==> config.mk <==
export PLATFORM = ihp-sg13g2
export DESIGN_NAME = fetch_unit_flat
export DESIGN_NICKNAME = d
export VERILOG_FILES = /design/src/rtl/fetch_pkg.sv /design/src/rtl/fetch_if.sv /design/src/rtl/fetch_fifo.sv /design/src/rtl/fetch_unit.sv /design/src/flat_wrapper.sv
export SDC_FILE = /design/constraint.sdc
export NUM_CORES = 1
export LEC_CHECK = 0
export ABC_CLOCK_PERIOD_IN_PS = 2750
export BUFFER_PORTS_ARGS = -buffer_cell sg13g2_buf_2
export CORE_MARGIN = 25
export CORE_UTILIZATION = 40
export CTS_CLUSTER_DIAMETER = 30
export DETAILED_ROUTE_END_ITERATION = 10
export SLEW_MARGIN = 20
export SYNTH_ARGS = -nofsm -noshare
export SYNTH_HDL_FRONTEND = slang
export SYNTH_SLANG_ARGS = --single-unit
export TNS_END_PERCENT = 5
==> constraint.sdc <==
create_clock -name clk -period 2.75 [get_ports clk]
set_input_delay 0.55 -clock clk [delete_from_list [all_inputs] [get_ports clk]]
set_output_delay 0.55 -clock clk [all_outputs]
set_load 0.005 [all_outputs]
==> src/rtl/fetch_pkg.sv <==
// fetch_pkg: shared types and constants for the instruction fetch stage.
//   fetch_state_e  - fetch FSM state (idle / live request / stale request)
//   NopWord        - instruction word shown on an empty, freshly reset buffer
//   DefaultPcWidth - default PC / instruction memory address width
//   DefaultResetPc - default fetch PC after reset
package fetch_pkg;

  typedef enum logic [1:0] {
    StIdle = 2'd0,  // no request outstanding
    StReq  = 2'd1,  // request outstanding for the current fetch PC
    StDrop = 2'd2   // request outstanding for a stale PC, response is discarded
  } fetch_state_e;

  localparam logic [31:0] NopWord        = 32'h0000_0000;
  localparam int unsigned DefaultPcWidth = 8;
  localparam int unsigned DefaultResetPc = 0;

endpackage

==> src/rtl/fetch_if.sv <==
// fetch_if: bundles the instruction memory handshake, the decode handshake and the
// branch redirect into one port.
//   master - fetch unit side: drives imem_req/imem_addr and inst_valid/inst_data/inst_pc
//   slave  - environment side: drives imem_ack/imem_rdata, inst_ready, redirect/redirect_pc
interface fetch_if import fetch_pkg::*; #(
  parameter int unsigned PC_WIDTH = DefaultPcWidth
) ();

  // Instruction memory request/ack
  logic                imem_req;
  logic [PC_WIDTH-1:0] imem_addr;
  logic                imem_ack;
  logic [31:0]         imem_rdata;

  // Decode valid/ready
  logic                inst_valid;
  logic                inst_ready;
  logic [31:0]         inst_data;
  logic [PC_WIDTH-1:0] inst_pc;

  // Taken branch from execute
  logic                redirect;
  logic [PC_WIDTH-1:0] redirect_pc;

  modport master (
    output imem_req,
    output imem_addr,
    input  imem_ack,
    input  imem_rdata,
    output inst_valid,
    input  inst_ready,
    output inst_data,
    output inst_pc,
    input  redirect,
    input  redirect_pc
  );

  modport slave (
    input  imem_req,
    input  imem_addr,
    output imem_ack,
    output imem_rdata,
    input  inst_valid,
    output inst_ready,
    input  inst_data,
    input  inst_pc,
    output redirect,
    output redirect_pc
  );

endinterface

==> src/rtl/fetch_fifo.sv <==
// fetch_fifo: synchronous prefetch buffer, DEPTH entries of WIDTH bits.
//   clk, rst_n - clock, asynchronous active-low reset
//   i_push     - write i_wdata at the tail (ignored when full)
//   i_wdata    - entry to write
//   i_pop      - remove the head (ignored when empty)
//   i_flush    - empty the buffer; wins over a same-cycle push
//   o_valid    - head entry is valid
//   o_rdata    - head entry (registered storage, no bypass from i_wdata)
//   o_count    - number of stored entries
module fetch_fifo #(
  parameter int unsigned      WIDTH     = 40,
  parameter int unsigned      DEPTH     = 2,
  parameter logic [WIDTH-1:0] RESET_VAL = '0,
  localparam int unsigned     PTR_W     = $clog2(DEPTH),
  localparam int unsigned     CNT_W     = $clog2(DEPTH + 1)
) (
  input  logic             clk,
  input  logic             rst_n,
  input  logic             i_push,
  input  logic [WIDTH-1:0] i_wdata,
  input  logic             i_pop,
  input  logic             i_flush,
  output logic             o_valid,
  output logic [WIDTH-1:0] o_rdata,
  output logic [CNT_W-1:0] o_count
);

  logic [WIDTH-1:0] r_mem [DEPTH];
  logic [PTR_W-1:0] r_wr_ptr;
  logic [PTR_W-1:0] r_rd_ptr;
  logic [CNT_W-1:0] r_count;

  logic w_full;
  logic w_do_push;
  logic w_do_pop;

  assign w_full    = (r_count == CNT_W'(DEPTH));
  assign o_valid   = (r_count != '0);
  assign w_do_push = i_push & ~w_full;
  assign w_do_pop  = i_pop & o_valid;

  // DEPTH is a power of two, so the pointers wrap naturally.
  always_ff @(posedge clk or negedge rst_n) begin
    if (!rst_n) begin
      for (int i = 0; i < DEPTH; i++) begin
        r_mem[i] <= RESET_VAL;
      end
      r_wr_ptr <= '0;
      r_rd_ptr <= '0;
      r_count  <= '0;
    end else if (i_flush) begin
      r_wr_ptr <= '0;
      r_rd_ptr <= '0;
      r_count  <= '0;
    end else begin
      if (w_do_push) begin
        r_mem[r_wr_ptr] <= i_wdata;
        r_wr_ptr        <= r_wr_ptr + PTR_W'(1);
      end
      if (w_do_pop) begin
        r_rd_ptr <= r_rd_ptr + PTR_W'(1);
      end
      r_count <= r_count + CNT_W'(w_do_push) - CNT_W'(w_do_pop);
    end
  end

  assign o_rdata = r_mem[r_rd_ptr];
  assign o_count = r_count;

endmodule

==> src/rtl/fetch_unit.sv <==
// fetch_unit: instruction fetch stage. Owns the fetch PC, issues one request at a time to
// instruction memory (req held until ack), buffers returned words in fetch_fifo and hands
// them to decode. A redirect retargets the fetch PC, flushes the buffer and, if a request
// is still in flight, marks its response as stale so it is dropped.
//   clk, rst_n - clock, asynchronous active-low reset
//   io_bus     - fetch_if master: imem req/addr/ack/rdata, inst valid/ready/data/pc,
//                redirect/redirect_pc
module fetch_unit import fetch_pkg::*; #(
  parameter int unsigned         PC_WIDTH = DefaultPcWidth,
  parameter int unsigned         DEPTH    = 2,
  parameter logic [PC_WIDTH-1:0] RESET_PC = PC_WIDTH'(DefaultResetPc)
) (
  input  logic     clk,
  input  logic     rst_n,
  fetch_if.master  io_bus
);

  localparam int unsigned CNT_W = $clog2(DEPTH + 1);
  // One extra bit so count + 1 cannot wrap in the room check.
  localparam int unsigned LVL_W = CNT_W + 1;

  fetch_state_e        r_state;
  logic [PC_WIDTH-1:0] r_fetch_pc;
  logic                r_imem_req;
  logic [PC_WIDTH-1:0] r_imem_addr;

  logic                w_ack;
  logic                w_redirect;
  logic [PC_WIDTH-1:0] w_target;
  logic [PC_WIDTH-1:0] w_pc_next;
  logic                w_push;
  logic                w_pop;
  logic                w_has_room;
  logic                w_room_after;
  logic [LVL_W-1:0]    w_level_after;
  logic [CNT_W-1:0]    w_count;
  logic                w_fifo_valid;
  logic [PC_WIDTH+31:0] w_fifo_rdata;

  // An ack only means something while a request is actually up.
  assign w_ack      = r_imem_req & io_bus.imem_ack;
  assign w_redirect = io_bus.redirect;
  assign w_target   = io_bus.redirect_pc & ~PC_WIDTH'(3);
  assign w_pc_next  = r_fetch_pc + PC_WIDTH'(4);
  assign w_pop      = w_fifo_valid & io_bus.inst_ready;

  // Only a live (non-stale) response that is not being flushed enters the buffer.
  assign w_push = (r_state == StReq) & w_ack & ~w_redirect;

  assign w_has_room    = (w_count < CNT_W'(DEPTH));
  assign w_level_after = LVL_W'(w_count) + LVL_W'(1) - LVL_W'(w_pop);
  // Keep requesting back-to-back only if the word just accepted still leaves a free slot,
  // so an issued request always has somewhere to land.
  assign w_room_after  = (w_level_after < LVL_W'(DEPTH));

  always_ff @(posedge clk or negedge rst_n) begin
    if (!rst_n) begin
      r_state     <= StIdle;
      r_fetch_pc  <= RESET_PC;
      r_imem_req  <= 1'b0;
      r_imem_addr <= RESET_PC;
    end else begin
      case (r_state)
        StIdle: begin
          if (w_redirect) begin
            r_fetch_pc <= w_target;
          end else if (w_has_room) begin
            r_state     <= StReq;
            r_imem_req  <= 1'b1;
            r_imem_addr <= r_fetch_pc;
          end
        end

        StReq: begin
          if (w_ack) begin
            if (w_redirect) begin
              r_state    <= StIdle;
              r_imem_req <= 1'b0;
              r_fetch_pc <= w_target;
            end else begin
              r_fetch_pc <= w_pc_next;
              if (w_room_after) begin
                r_imem_addr <= w_pc_next;
              end else begin
                r_state    <= StIdle;
                r_imem_req <= 1'b0;
              end
            end
          end else if (w_redirect) begin
            // The request must stay up until acked; its data is now stale.
            r_state    <= StDrop;
            r_fetch_pc <= w_target;
          end
        end

        StDrop: begin
          if (w_redirect) begin
            r_fetch_pc <= w_target;
          end
          if (w_ack) begin
            r_state    <= StIdle;
            r_imem_req <= 1'b0;
          end
        end

        default: begin
          r_state    <= StIdle;
          r_imem_req <= 1'b0;
        end
      endcase
    end
  end

  fetch_fifo #(
    .WIDTH     (PC_WIDTH + 32),
    .DEPTH     (DEPTH),
    .RESET_VAL ({{PC_WIDTH{1'b0}}, NopWord})
  ) u_fifo (
    .clk     (clk),
    .rst_n   (rst_n),
    .i_push  (w_push),
    .i_wdata ({r_fetch_pc, io_bus.imem_rdata}),
    .i_pop   (w_pop),
    .i_flush (w_redirect),
    .o_valid (w_fifo_valid),
    .o_rdata (w_fifo_rdata),
    .o_count (w_count)
  );

  assign io_bus.imem_req   = r_imem_req;
  assign io_bus.imem_addr  = r_imem_addr;
  assign io_bus.inst_valid = w_fifo_valid;
  assign io_bus.inst_pc    = w_fifo_rdata[PC_WIDTH+31:32];
  assign io_bus.inst_data  = w_fifo_rdata[31:0];

endmodule

==> src/flat_wrapper.sv <==
// flat-port wrapper written by rule: the top's interface ports become plain ports
module fetch_unit_flat import fetch_pkg::*;
#(
  parameter int unsigned         PC_WIDTH = DefaultPcWidth,
  parameter int unsigned         DEPTH    = 2,
  parameter logic [PC_WIDTH-1:0] RESET_PC = PC_WIDTH'(DefaultResetPc)
)
  (clk, rst_n, io_bus_imem_req, io_bus_imem_addr, io_bus_imem_ack, io_bus_imem_rdata, io_bus_inst_valid, io_bus_inst_ready, io_bus_inst_data, io_bus_inst_pc, io_bus_redirect, io_bus_redirect_pc);
  fetch_if #(.PC_WIDTH(PC_WIDTH)) io_bus_i ();
  input  logic clk;
  input  logic rst_n;
  output wire logic [$bits(io_bus_i.imem_req)-1:0] io_bus_imem_req;
  output wire logic [$bits(io_bus_i.imem_addr)-1:0] io_bus_imem_addr;
  input wire logic [$bits(io_bus_i.imem_ack)-1:0] io_bus_imem_ack;
  input wire logic [$bits(io_bus_i.imem_rdata)-1:0] io_bus_imem_rdata;
  output wire logic [$bits(io_bus_i.inst_valid)-1:0] io_bus_inst_valid;
  input wire logic [$bits(io_bus_i.inst_ready)-1:0] io_bus_inst_ready;
  output wire logic [$bits(io_bus_i.inst_data)-1:0] io_bus_inst_data;
  output wire logic [$bits(io_bus_i.inst_pc)-1:0] io_bus_inst_pc;
  input wire logic [$bits(io_bus_i.redirect)-1:0] io_bus_redirect;
  input wire logic [$bits(io_bus_i.redirect_pc)-1:0] io_bus_redirect_pc;
  assign io_bus_imem_req = io_bus_i.imem_req;
  assign io_bus_imem_addr = io_bus_i.imem_addr;
  assign io_bus_i.imem_ack = io_bus_imem_ack;
  assign io_bus_i.imem_rdata = io_bus_imem_rdata;
  assign io_bus_inst_valid = io_bus_i.inst_valid;
  assign io_bus_i.inst_ready = io_bus_inst_ready;
  assign io_bus_inst_data = io_bus_i.inst_data;
  assign io_bus_inst_pc = io_bus_i.inst_pc;
  assign io_bus_i.redirect = io_bus_redirect;
  assign io_bus_i.redirect_pc = io_bus_redirect_pc;
  fetch_unit #(.PC_WIDTH(PC_WIDTH), .DEPTH(DEPTH), .RESET_PC(RESET_PC)) u_core (.clk(clk), .rst_n(rst_n), .io_bus(io_bus_i));
endmodule
==> results of run 1 <==
[sequential cells by signal, indices dropped and copies added (netlist names)]
signal                   flops
u_core.u_fifo.r_mem         80
u_core.io_bus.imem_addr      8
u_core.r_fetch_pc            8
u_core.r_state               2
u_core.u_fifo.o_count        2
u_core.io_bus.imem_req       1
u_core.u_fifo.r_rd_ptr       1
u_core.u_fifo.r_wr_ptr       1
[worst max path at each step]
stage	from	to	slack, ns	cells after the start
final	u_core.u_fifo.r_rd_ptr	io_bus_inst_data[16]	0.75	5
after global routing	u_core.u_fifo.r_rd_ptr	io_bus_inst_data[13]	0.61	5
after CTS	u_core.u_fifo.r_rd_ptr	io_bus_inst_data[12]	0.71	5
after detailed placement	io_bus_redirect	u_core.u_fifo.r_mem[70]	0.69	7
after global placement	io_bus_redirect	u_core.u_fifo.r_mem[59]	0.68	7
after floorplan	io_bus_redirect	u_core.u_fifo.r_mem[74]	1.20	7
[placed cells by master, fill, tap and decap left out, types with 2 or more instances in the layout]
cell,instances
buf_2,98
nand2b_1,2
xnor2_1,8
mux2_1,128
nand3_1,3
dfrbpq_1,103
nand4_1,2
a21oi_1,9
nor4_1,2
nand2_1,8
or2_1,2
buf_1,32
nor2b_1,5
nor3_1,5
a22oi_1,8
buf_16,16
o21ai_1,13
nor2_1,12
inv_1,17
[layout make-up]
| type | count | area [µm²] |
|---|---|---|
| Sequential cell | 103 | 5050 |
| Fill cell | 1180 | 10900 |
| Timing Repair Buffer | 130 | 1120 |
| Multi-Input combinational cell | 216 | 3180 |
| Clock buffer | 17 | 749 |
| Clock inverter | 9 | 49.0 |
| Inverter | 8 | 43.5 |
[power groups by stage]
stage	combinational, mW	sequential (mW)	clock, mW
after global placement	0.935	2.93	0
after CTS	0.954	2.93	1.34
final	0.919	2.92	1.31
after global routing	1.03	2.97	1.40
after detailed placement	0.942	2.95	0
after floorplan	0.598	2.88	0
[stage by stage]
stage / worst slack (ns) / hold slack [ns] / util, % / cell area, µm² / cells
after global placement: 0.681 / 0.295 / 44.5 / 9390 / 457
after floorplan: 1.20 / 0.277 / - / 8720 / 354
after detailed placement: 0.685 / 0.297 / 44.5 / 9390 / 457
after global routing: 0.614 / 0.324 / 48.3 / 10200 / 483
final: 0.754 / 0.303 / 48.3 / 10200 / 483
after CTS: 0.711 / 0.306 / 48.3 / 10200 / 483
[worst reg2reg max path: stages, from the launching register on]
cell and delay [ns]:
dfrbpq_1 0.21, buf_1 0.17, nand3_1 0.18, nor2_2 0.13, nand3b_1 0.34, buf_2 0.21, buf_1 0.18, mux2_1 0.17
[per-layer routing]
| metal | up-vias | wire length, µm |
|---|---|---|
| Metal1 | 1580 | - |
| Metal2 | 1369 | 7870 |
| Metal3 | 48 | 7150 |
| Metal4 | 0 | 250 |
| Metal5 | - | 0 |
[cell families after synthesis]
logic type	count (synthesis)	synth area share, %
flip-flops	103	57.8
multiplexers	128	26.6
buffers and inverters	35	5.70
XOR/XNOR	8	1.33
AND/OR/NAND/NOR	49	5.08
AO/OA/AOI/OAI	31	3.43
==> impl_metrics.json, run 1 <==
{
  "status": "complete, but fails checks",
  "violations": "fanout limit",
  "wl_mm": 15.3,
  "avgSynthCellArea_um2": 24.6,
  "p_int_mw": 4.21,
  "track_usage_pct": 5.39,
  "dieWidth_um": 198,
  "clockBufferDepth": 2,
  "holdCritStartpoint": "u_core.r_fetch_pc[0]",
  "finalSetupViolCount": 0,
  "max_freq_mhz": 501,
  "r2r-start": "u_core.r_state[0]",
  "first_iter_violations": 145,
  "drive_gt1_share_pct": 25.1,
  "grt_pass1_wl_mm": 23.4,
  "cts-root-buf": "buf_8",
  "post-route-drc-count": 0,
  "fin_skew_ns": 0.0116,
  "ys_ff_latch": 103,
  "report.final.hold_viol_count": 0,
  "metal3_usage_pct": 8.97,
  "p_leak_nw": 753,
  "yosysWarnings": 1,
  "finalSetupTns_ns": 0,
  "total_power_mw": 5.15,
  "metal2_usage_pct": 13.0,
  "drv_fanout": 1,
  "p_sw_mw": 0.937,
  "critPathRequiredTime_ns": 2.20,
  "htree_levels": 4,
  "start_kind": "register",
  "overflow": 0,
  "end_kind": "output pin",
  "cts.clk_slew.worst_paths_ns": 0.03,
  "cp_slowest_cell": "dfrbpq_1",
  "clkPwrFrac_pct": 25.4,
  "combinationalPowerShare_pct": 17.8,
  "ctsHoldBuffers": 0,
  "fin_nets": 521,
  "period_needed_ns": 2.00,
  "core_area_mm2": 0.0211,
  "wire_per_inst_um": 31.6,
  "yosysSeqAreaShare_pct": 57.8,
  "hold_class": "reg -> reg",
  "synth_area_leaders": "dfrbpq_1, mux2_1, buf_8",
  "synth_top_area_cell": "dfrbpq_1",
  "synthToLayoutAreaGrowth_pct": 16.8,
  "power_frac_seq_pct": 56.8,
  "cpPeakStageDelay_ns": 0.30,
  "cpLargestDelayFamily": "buffers and inverters",
  "synth_flop_cell": "dfrbpq_1",
  "dieArea_mm2": 0.0391,
  "min_period_over_period_pct": 72.6,
  "synth_fp_nets": 399,
  "tapCellCount": 0,
  "post_drt_via_cell_ratio": 6.20,
  "rrSetupSlack_ns": 1.04,
  "hpwlAfterDp_mm": 12.0,
  "port_buffers": 92,
  "cp.arrival_ns": 1.45,
  "die_y_um": 198,
  "synth.distinct_cells": 30,
  "cts_tree": "done",
  "cts_setup_buffers": 0,
  "cts_num_sinks": 103,
  "p_sw_share_pct": 18.2,
  "num_antenna_cells": 0,
  "hold-path-endpoint": "u_core.r_fetch_pc[0]",
  "p_per_area_mw_per_mm2": 506,
  "routabilityCongestion": 0.539,
  "drt_pass1_iterations": 4,
  "synth_top_area_share_pct": 57.8,
  "cts.repair.resized": 0,
  "rows": 38,
  "antenna_found_initial": 0,
  "clk-insertion-delay-late_ns": 0.30,
  "crit_chain": "buf_2, buf_1, buf_1, mux2_1, buf_2",
  "worst_pin_slew_ns": 0.359,
  "pin_count": 95,
  "syn_area_mm2": 0.00872,
  "ys_top_cells_by_count": "mux2_1, dfrbpq_1, o21ai_1",
  "yosysMostFrequentCell": "mux2_1",
  "cts_buffers": 17,
  "syn_inst": 354,
  "critPathMaxFanout": 8,
  "maxCapViolCount": 0,
  "vdd_ir_drop_max_v": 0.0158,
  "ant_nets": 0,
  "holdPathStages": 1,
  "top_usage_layer": "Metal2",
  "slew_viol_final": 0,
  "grt_max_degree": 17,
  "cp.buffers_inverters": 4,
  "relSlewSlack_pct": 85.7,
  "worst-setup-path-type": "reg -> out",
  "rsz0062_at_grt": "no",
  "rr_worst_depth": 7,
  "grt_pass1_vias": 3375,
  "r2r_end": "u_core.u_fifo.r_mem[3]",
  "grt_use_metal4_pct": 0,
  "initial_core_util_pct": 41.3,
  "via_count": 2997
}
(Power assumes the default switching activity.)
==> run 2, diff against run 1 <==
Settings changed: ABC_CLOCK_PERIOD_IN_PS 2750 to 1800.
Clock period 2.75 ns to 1.8 ns, I/O delays scaled along.
==> run 2 against run 1 <==
Net effect: the flow still finishes with violations (fanout limit); utilization is 0.51 points higher; global-route usage is 0.13 points higher; routed wire length is 3.2% higher; register-to-register slack worse by 0.66 ns; largest cell class unchanged; highest routed layer unchanged.
==> impl_metrics.json, run 2 (synthesis results as in run 1) <==
{
  "largest_reg_flops": 80,
  "cts.clk_slew.worst_paths_ns": 0.03,
  "routabilityCongestion": 0.537,
  "synthToLayoutAreaGrowth_pct": 18.0,
  "track_usage_pct": 5.52,
  "tapCellCount": 0,
  "worst_pin_slew_ns": 0.310,
  "core_area_mm2": 0.0211,
  "grt_pass1_wl_mm": 24.1,
  "cts_tree": "done",
  "dp_slack_ns": 0.180,
  "ctsHoldBuffers": 0,
  "relSlewSlack_pct": 87.6,
  "regMostFlops": "u_core.u_fifo.r_mem",
  "p_leak_nw": 748,
  "rows": 38,
  "pin_count": 95,
  "maxCapViolCount": 0,
  "cts_setup_buffers": 0,
  "drt_pass1_iterations": 4,
  "status": "complete, but fails checks",
  "overflow": 0,
  "period_needed_ns": 1.64,
  "place_inst": 464,
  "wl_mm": 15.8,
  "critPathRequiredTime_ns": 1.44,
  "fin_skew_ns": 0.00460,
  "via_count": 3022,
  "clk-insertion-delay-late_ns": 0.29,
  "worst-setup-path-type": "reg -> out",
  "first_iter_violations": 128,
  "p_sw_mw": 1.46,
  "htree_levels": 4,
  "combinationalPowerShare_pct": 18.0,
  "p_sw_share_pct": 18.5,
  "die_y_um": 198,
  "drv_fanout": 1,
  "dieWidth_um": 198,
  "initial_core_util_pct": 41.3,
  "final_common_cell": "mux2_1",
  "drive_gt1_share_pct": 26.3,
  "hpwlAfterDp_mm": 12.4,
  "slew_viol_final": 0,
  "grt_pass1_vias": 3380,
  "rsz0062_at_grt": "no",
  "final_cell_mix": "mux2_1, dfrbpq_1, buf_2",
  "cts_num_sinks": 103,
  "finalSetupTns_ns": 0,
  "p_per_area_mw_per_mm2": 768,
  "holdPathStages": 2,
  "final.setup.worst_slack_ns": 0.164,
  "cts_buffers": 17,
  "port_buffers": 92,
  "fin_nets": 528,
  "clkPwrFrac_pct": 25.4,
  "rr_worst_depth": 6,
  "violations": "fanout limit",
  "start_kind": "register",
  "hold_class": "in -> reg",
  "vdd_ir_drop_max_v": 0.00471,
  "cts.repair.resized": 0,
  "min_period_over_period_pct": 90.9,
  "stdcell_count": 490,
  "cp.arrival_ns": 1.28,
  "p_int_mw": 6.44,
  "post-route-drc-count": 0,
  "post_drt_via_cell_ratio": 6.17,
  "wire_per_inst_um": 32.2,
  "ant_nets": 0,
  "grt_max_degree": 17,
  "cts-root-buf": "buf_8",
  "finalSetupViolCount": 0,
  "power_frac_seq_pct": 56.6,
  "clockBufferDepth": 2,
  "dieArea_mm2": 0.0391,
  "num_antenna_cells": 0,
  "total_power_mw": 7.91,
  "report.final.hold_viol_count": 0,
  "end_kind": "output pin",
  "max_freq_mhz": 611,
  "critPathMaxFanout": 8,
  "antenna_found_initial": 0
}
run 2: cell count changes in the layout (fill, tap and decap cells not counted), sizes merged:
cell and delta:
buf +7
run 2: power groups by stage:
stage	clock, mW	combinational, mW	sequential, mW
6_report	2.01	1.42	4.47
5_1_grt	2.14	1.58	4.54
4_1_cts	2.05	1.47	4.48
3_5_place_dp	0	1.45	4.51
3_3_place_gp	0	1.43	4.48
2_1_floorplan	0	0.914	4.40
run 2: path summary, 6_finish.rpt:
path,endpoint,startpoint,slack (ns)
min in group asynchronous,u_core.r_fetch_pc[1],rst_n,0.43
worst min-delay path,u_core.u_fifo.r_mem[71],io_bus_imem_rdata[31],0.26
worst max-delay path,io_bus_inst_data[24],u_core.u_fifo.r_rd_ptr,0.16
worst min register to register,u_core.r_fetch_pc[0],u_core.r_fetch_pc[0],0.31
worst max register to register,u_core.u_fifo.r_mem[61],u_core.r_state[1],0.38
max in group asynchronous,u_core.u_fifo.r_mem[18],rst_n,0.96
run 2: through the flow:
step           hold WS [ns]  util [%]  area, µm²
2_1_floorplan         0.277         -       8720
3_3_place_gp          0.300      45.0       9500
3_5_place_dp          0.303      45.0       9500
4_1_cts               0.242      48.8      10300
5_1_grt               0.237      48.8      10300
6_report              0.264      48.8      10300
run 2: layout make-up:
type	instances	area [µm²]
clock buffer	17	749
timing repair buffer	137	1230
clock inverter	9	49.0
inverter	8	43.5
sequential	103	5050
multi-input combinational	216	3180
fill	1172	10800
run 2: worst max-delay path, stage by stage, from the launching register on:
cell	delay [ns]
dfrbpq_1	0.34
buf_4	0.21
buf_1	0.16
mux2_1	0.19
buf_2	0.08
run 2: routing by layer:
metal   share of wire (%)  wire length [µm]  global-route usage, %
Metal2                 52              8180                   13.0
Metal3                 47              7460                   9.42
Metal4               0.75               118                      0
Metal5                  0                 0                      0
==> run 3, diff against run 2 <==
Settings changed: CORE_UTILIZATION 40 to 50, PLACE_DENSITY set to 0.78.
==> run 3 against run 2 <==
Net effect: the run still ends with fanout limit unresolved; combinational power is essentially flat; clock power shrank 38%; maximum frequency increased by 0.82%; non-clock buffer count rose by 3; via count up 2.0%; final area down 3.5%; routed wire length down 2.1%; register-to-register slack better by 0.02 ns; power decreased by 9.8%; count of clock-buffer cells in the layout unchanged.
==> impl_metrics.json, run 3 (synthesis results as in run 1) <==
{
  "vdd_ir_drop_max_v": 0.00340,
  "hpwlAfterDp_mm": 12.0,
  "critPathRequiredTime_ns": 1.44,
  "first_iter_violations": 188,
  "cts.clk_slew.worst_paths_ns": 0.04,
  "min_period_over_period_pct": 90.2,
  "critPathMaxFanout": 8,
  "clockBufferDepth": 2,
  "tapCellCount": 0,
  "final_common_cell": "mux2_1",
  "finalSetupViolCount": 0,
  "end_kind": "output pin",
  "crit_chain": "buf_2, buf_1, mux2_1, buf_2",
  "ant_nets": 0,
  "post_drt_via_cell_ratio": 6.25,
  "post-route-drc-count": 0,
  "clk-insertion-delay-late_ns": 0.33,
  "fin_nets": 531,
  "cpPeakStageDelay_ns": 0.30,
  "p_leak_nw": 500,
  "largest_reg_flops": 80,
  "wire_per_inst_um": 31.3,
  "status": "complete, but fails checks",
  "r2r-start": "u_core.r_state[1]",
  "fin_skew_ns": 0.00338,
  "initial_core_util_pct": 51.6,
  "cts_tree": "done",
  "period_needed_ns": 1.62,
  "cts_num_sinks": 103,
  "maxCapViolCount": 0,
  "final_cell_mix": "mux2_1, dfrbpq_1, buf_2",
  "rows": 34,
  "pin_count": 95,
  "rsz0062_at_grt": "no",
  "drt_pass1_iterations": 4,
  "grt_pass1_vias": 3397,
  "dieWidth_um": 182,
  "track_usage_pct": 6.35,
  "cp_slowest_cell": "dfrbpq_1",
  "num_antenna_cells": 0,
  "total_power_mw": 7.13,
  "critPathLaunch": "u_core.u_fifo.r_rd_ptr",
  "slew_viol_final": 0,
  "core_area_mm2": 0.0169,
  "report.final.hold_viol_count": 0,
  "worst-setup-path-type": "reg -> out",
  "r2r_end": "u_core.u_fifo.r_mem[65]",
  "hold_class": "in -> reg",
  "dieArea_mm2": 0.0332,
  "via_count": 3083,
  "wl_mm": 15.4,
  "cp.arrival_ns": 1.26,
  "max_freq_mhz": 616,
  "overflow": 0,
  "relSlewSlack_pct": 87.6,
  "drive_gt1_share_pct": 24.9,
  "violations": "fanout limit",
  "cts_setup_buffers": 0,
  "rrSetupSlack_ns": 0.40,
  "rr_worst_depth": 6,
  "synthToLayoutAreaGrowth_pct": 13.9,
  "htree_levels": 4,
  "start_kind": "register",
  "cts-root-buf": "buf_4",
  "crit_end": "io_bus_inst_pc[1]",
  "grt_max_degree": 17,
  "grt_pass1_wl_mm": 23.6,
  "finalSetupTns_ns": 0,
  "cp_common_cell": "buf_2",
  "port_buffers": 92,
  "regMostFlops": "u_core.u_fifo.r_mem",
  "ctsHoldBuffers": 0,
  "cts_buffers": 17,
  "drv_fanout": 1,
  "routabilityCongestion": 0.531,
  "worst_pin_slew_ns": 0.312,
  "antenna_found_initial": 0,
  "die_y_um": 182,
  "cts.repair.resized": 0,
  "p_per_area_mw_per_mm2": 718
}
[run 3: cell types whose count changed in the layout (fill, tap and decap cells not counted), sizes merged]
cell | before | now
buf | 154 | 157
[run 3: area by class of cell]
class,count,area (µm²)
clock inverters,9,49.0
fillers,859,6970
inverters,8,43.5
multi-input cells,216,3180
repair buffers,140,1220
flip-flops and latches,103,5050
clock buffers,17,392
[run 3: worst min-delay path by stage]
stage	start	end	slack, ns	cells after the start
2_1_floorplan	u_core.r_fetch_pc[0]	u_core.r_fetch_pc[0]	0.28	1
3_3_place_gp	u_core.r_fetch_pc[1]	u_core.r_fetch_pc[1]	0.29	1
3_5_place_dp	u_core.r_fetch_pc[1]	u_core.r_fetch_pc[1]	0.30	1
4_1_cts	io_bus_imem_rdata[17]	u_core.u_fifo.r_mem[57]	0.20	2
5_1_grt	io_bus_imem_rdata[10]	u_core.u_fifo.r_mem[50]	0.17	2
6_report	io_bus_imem_rdata[17]	u_core.u_fifo.r_mem[57]	0.22	2
[run 3: worst max-delay path, delay by kind of cell, from the launching register on]
family,cells,cell delay (ns)
flip-flops,1,0.30
multiplexers,1,0.20
buffers and inverters,3,0.44
[run 3: metal layers]
| metal | up-vias | GRT usage [%] | part of all wire [%] | wire length, µm |
|---|---|---|---|---|
| Metal5 | - | 0 | 0 | 0 |
| Metal4 | 0 | 0 | 1.7 | 265 |
| Metal3 | 31 | 9.30 | 42 | 6450 |
| Metal2 | 1448 | 17.0 | 57 | 8720 |
| Metal1 | 1604 | - | - | - |
[run 3: metrics by stage]
stage	hold slack [ns]	area [µm²]	cells	util (%)	setup WS, ns
floorplan	0.277	8720	354	-	0.439
global placement	0.294	9490	467	56.2	0.261
detailed placement	0.302	9490	467	56.2	0.247
CTS	0.198	9930	493	58.8	0.129
global route	0.172	9930	493	58.8	0.0359
finish	0.223	9930	493	58.8	0.177
[run 3: report_power, final]
| part | switching (mW) | internal [mW] | total, mW |
|---|---|---|---|
| logic | 0.513 | 0.907 | 1.42 |
| clock network | 0.552 | 0.685 | 1.24 |
| registers | 0.285 | 4.19 | 4.47 |
| total | 1.35 | 5.78 | 7.13 |
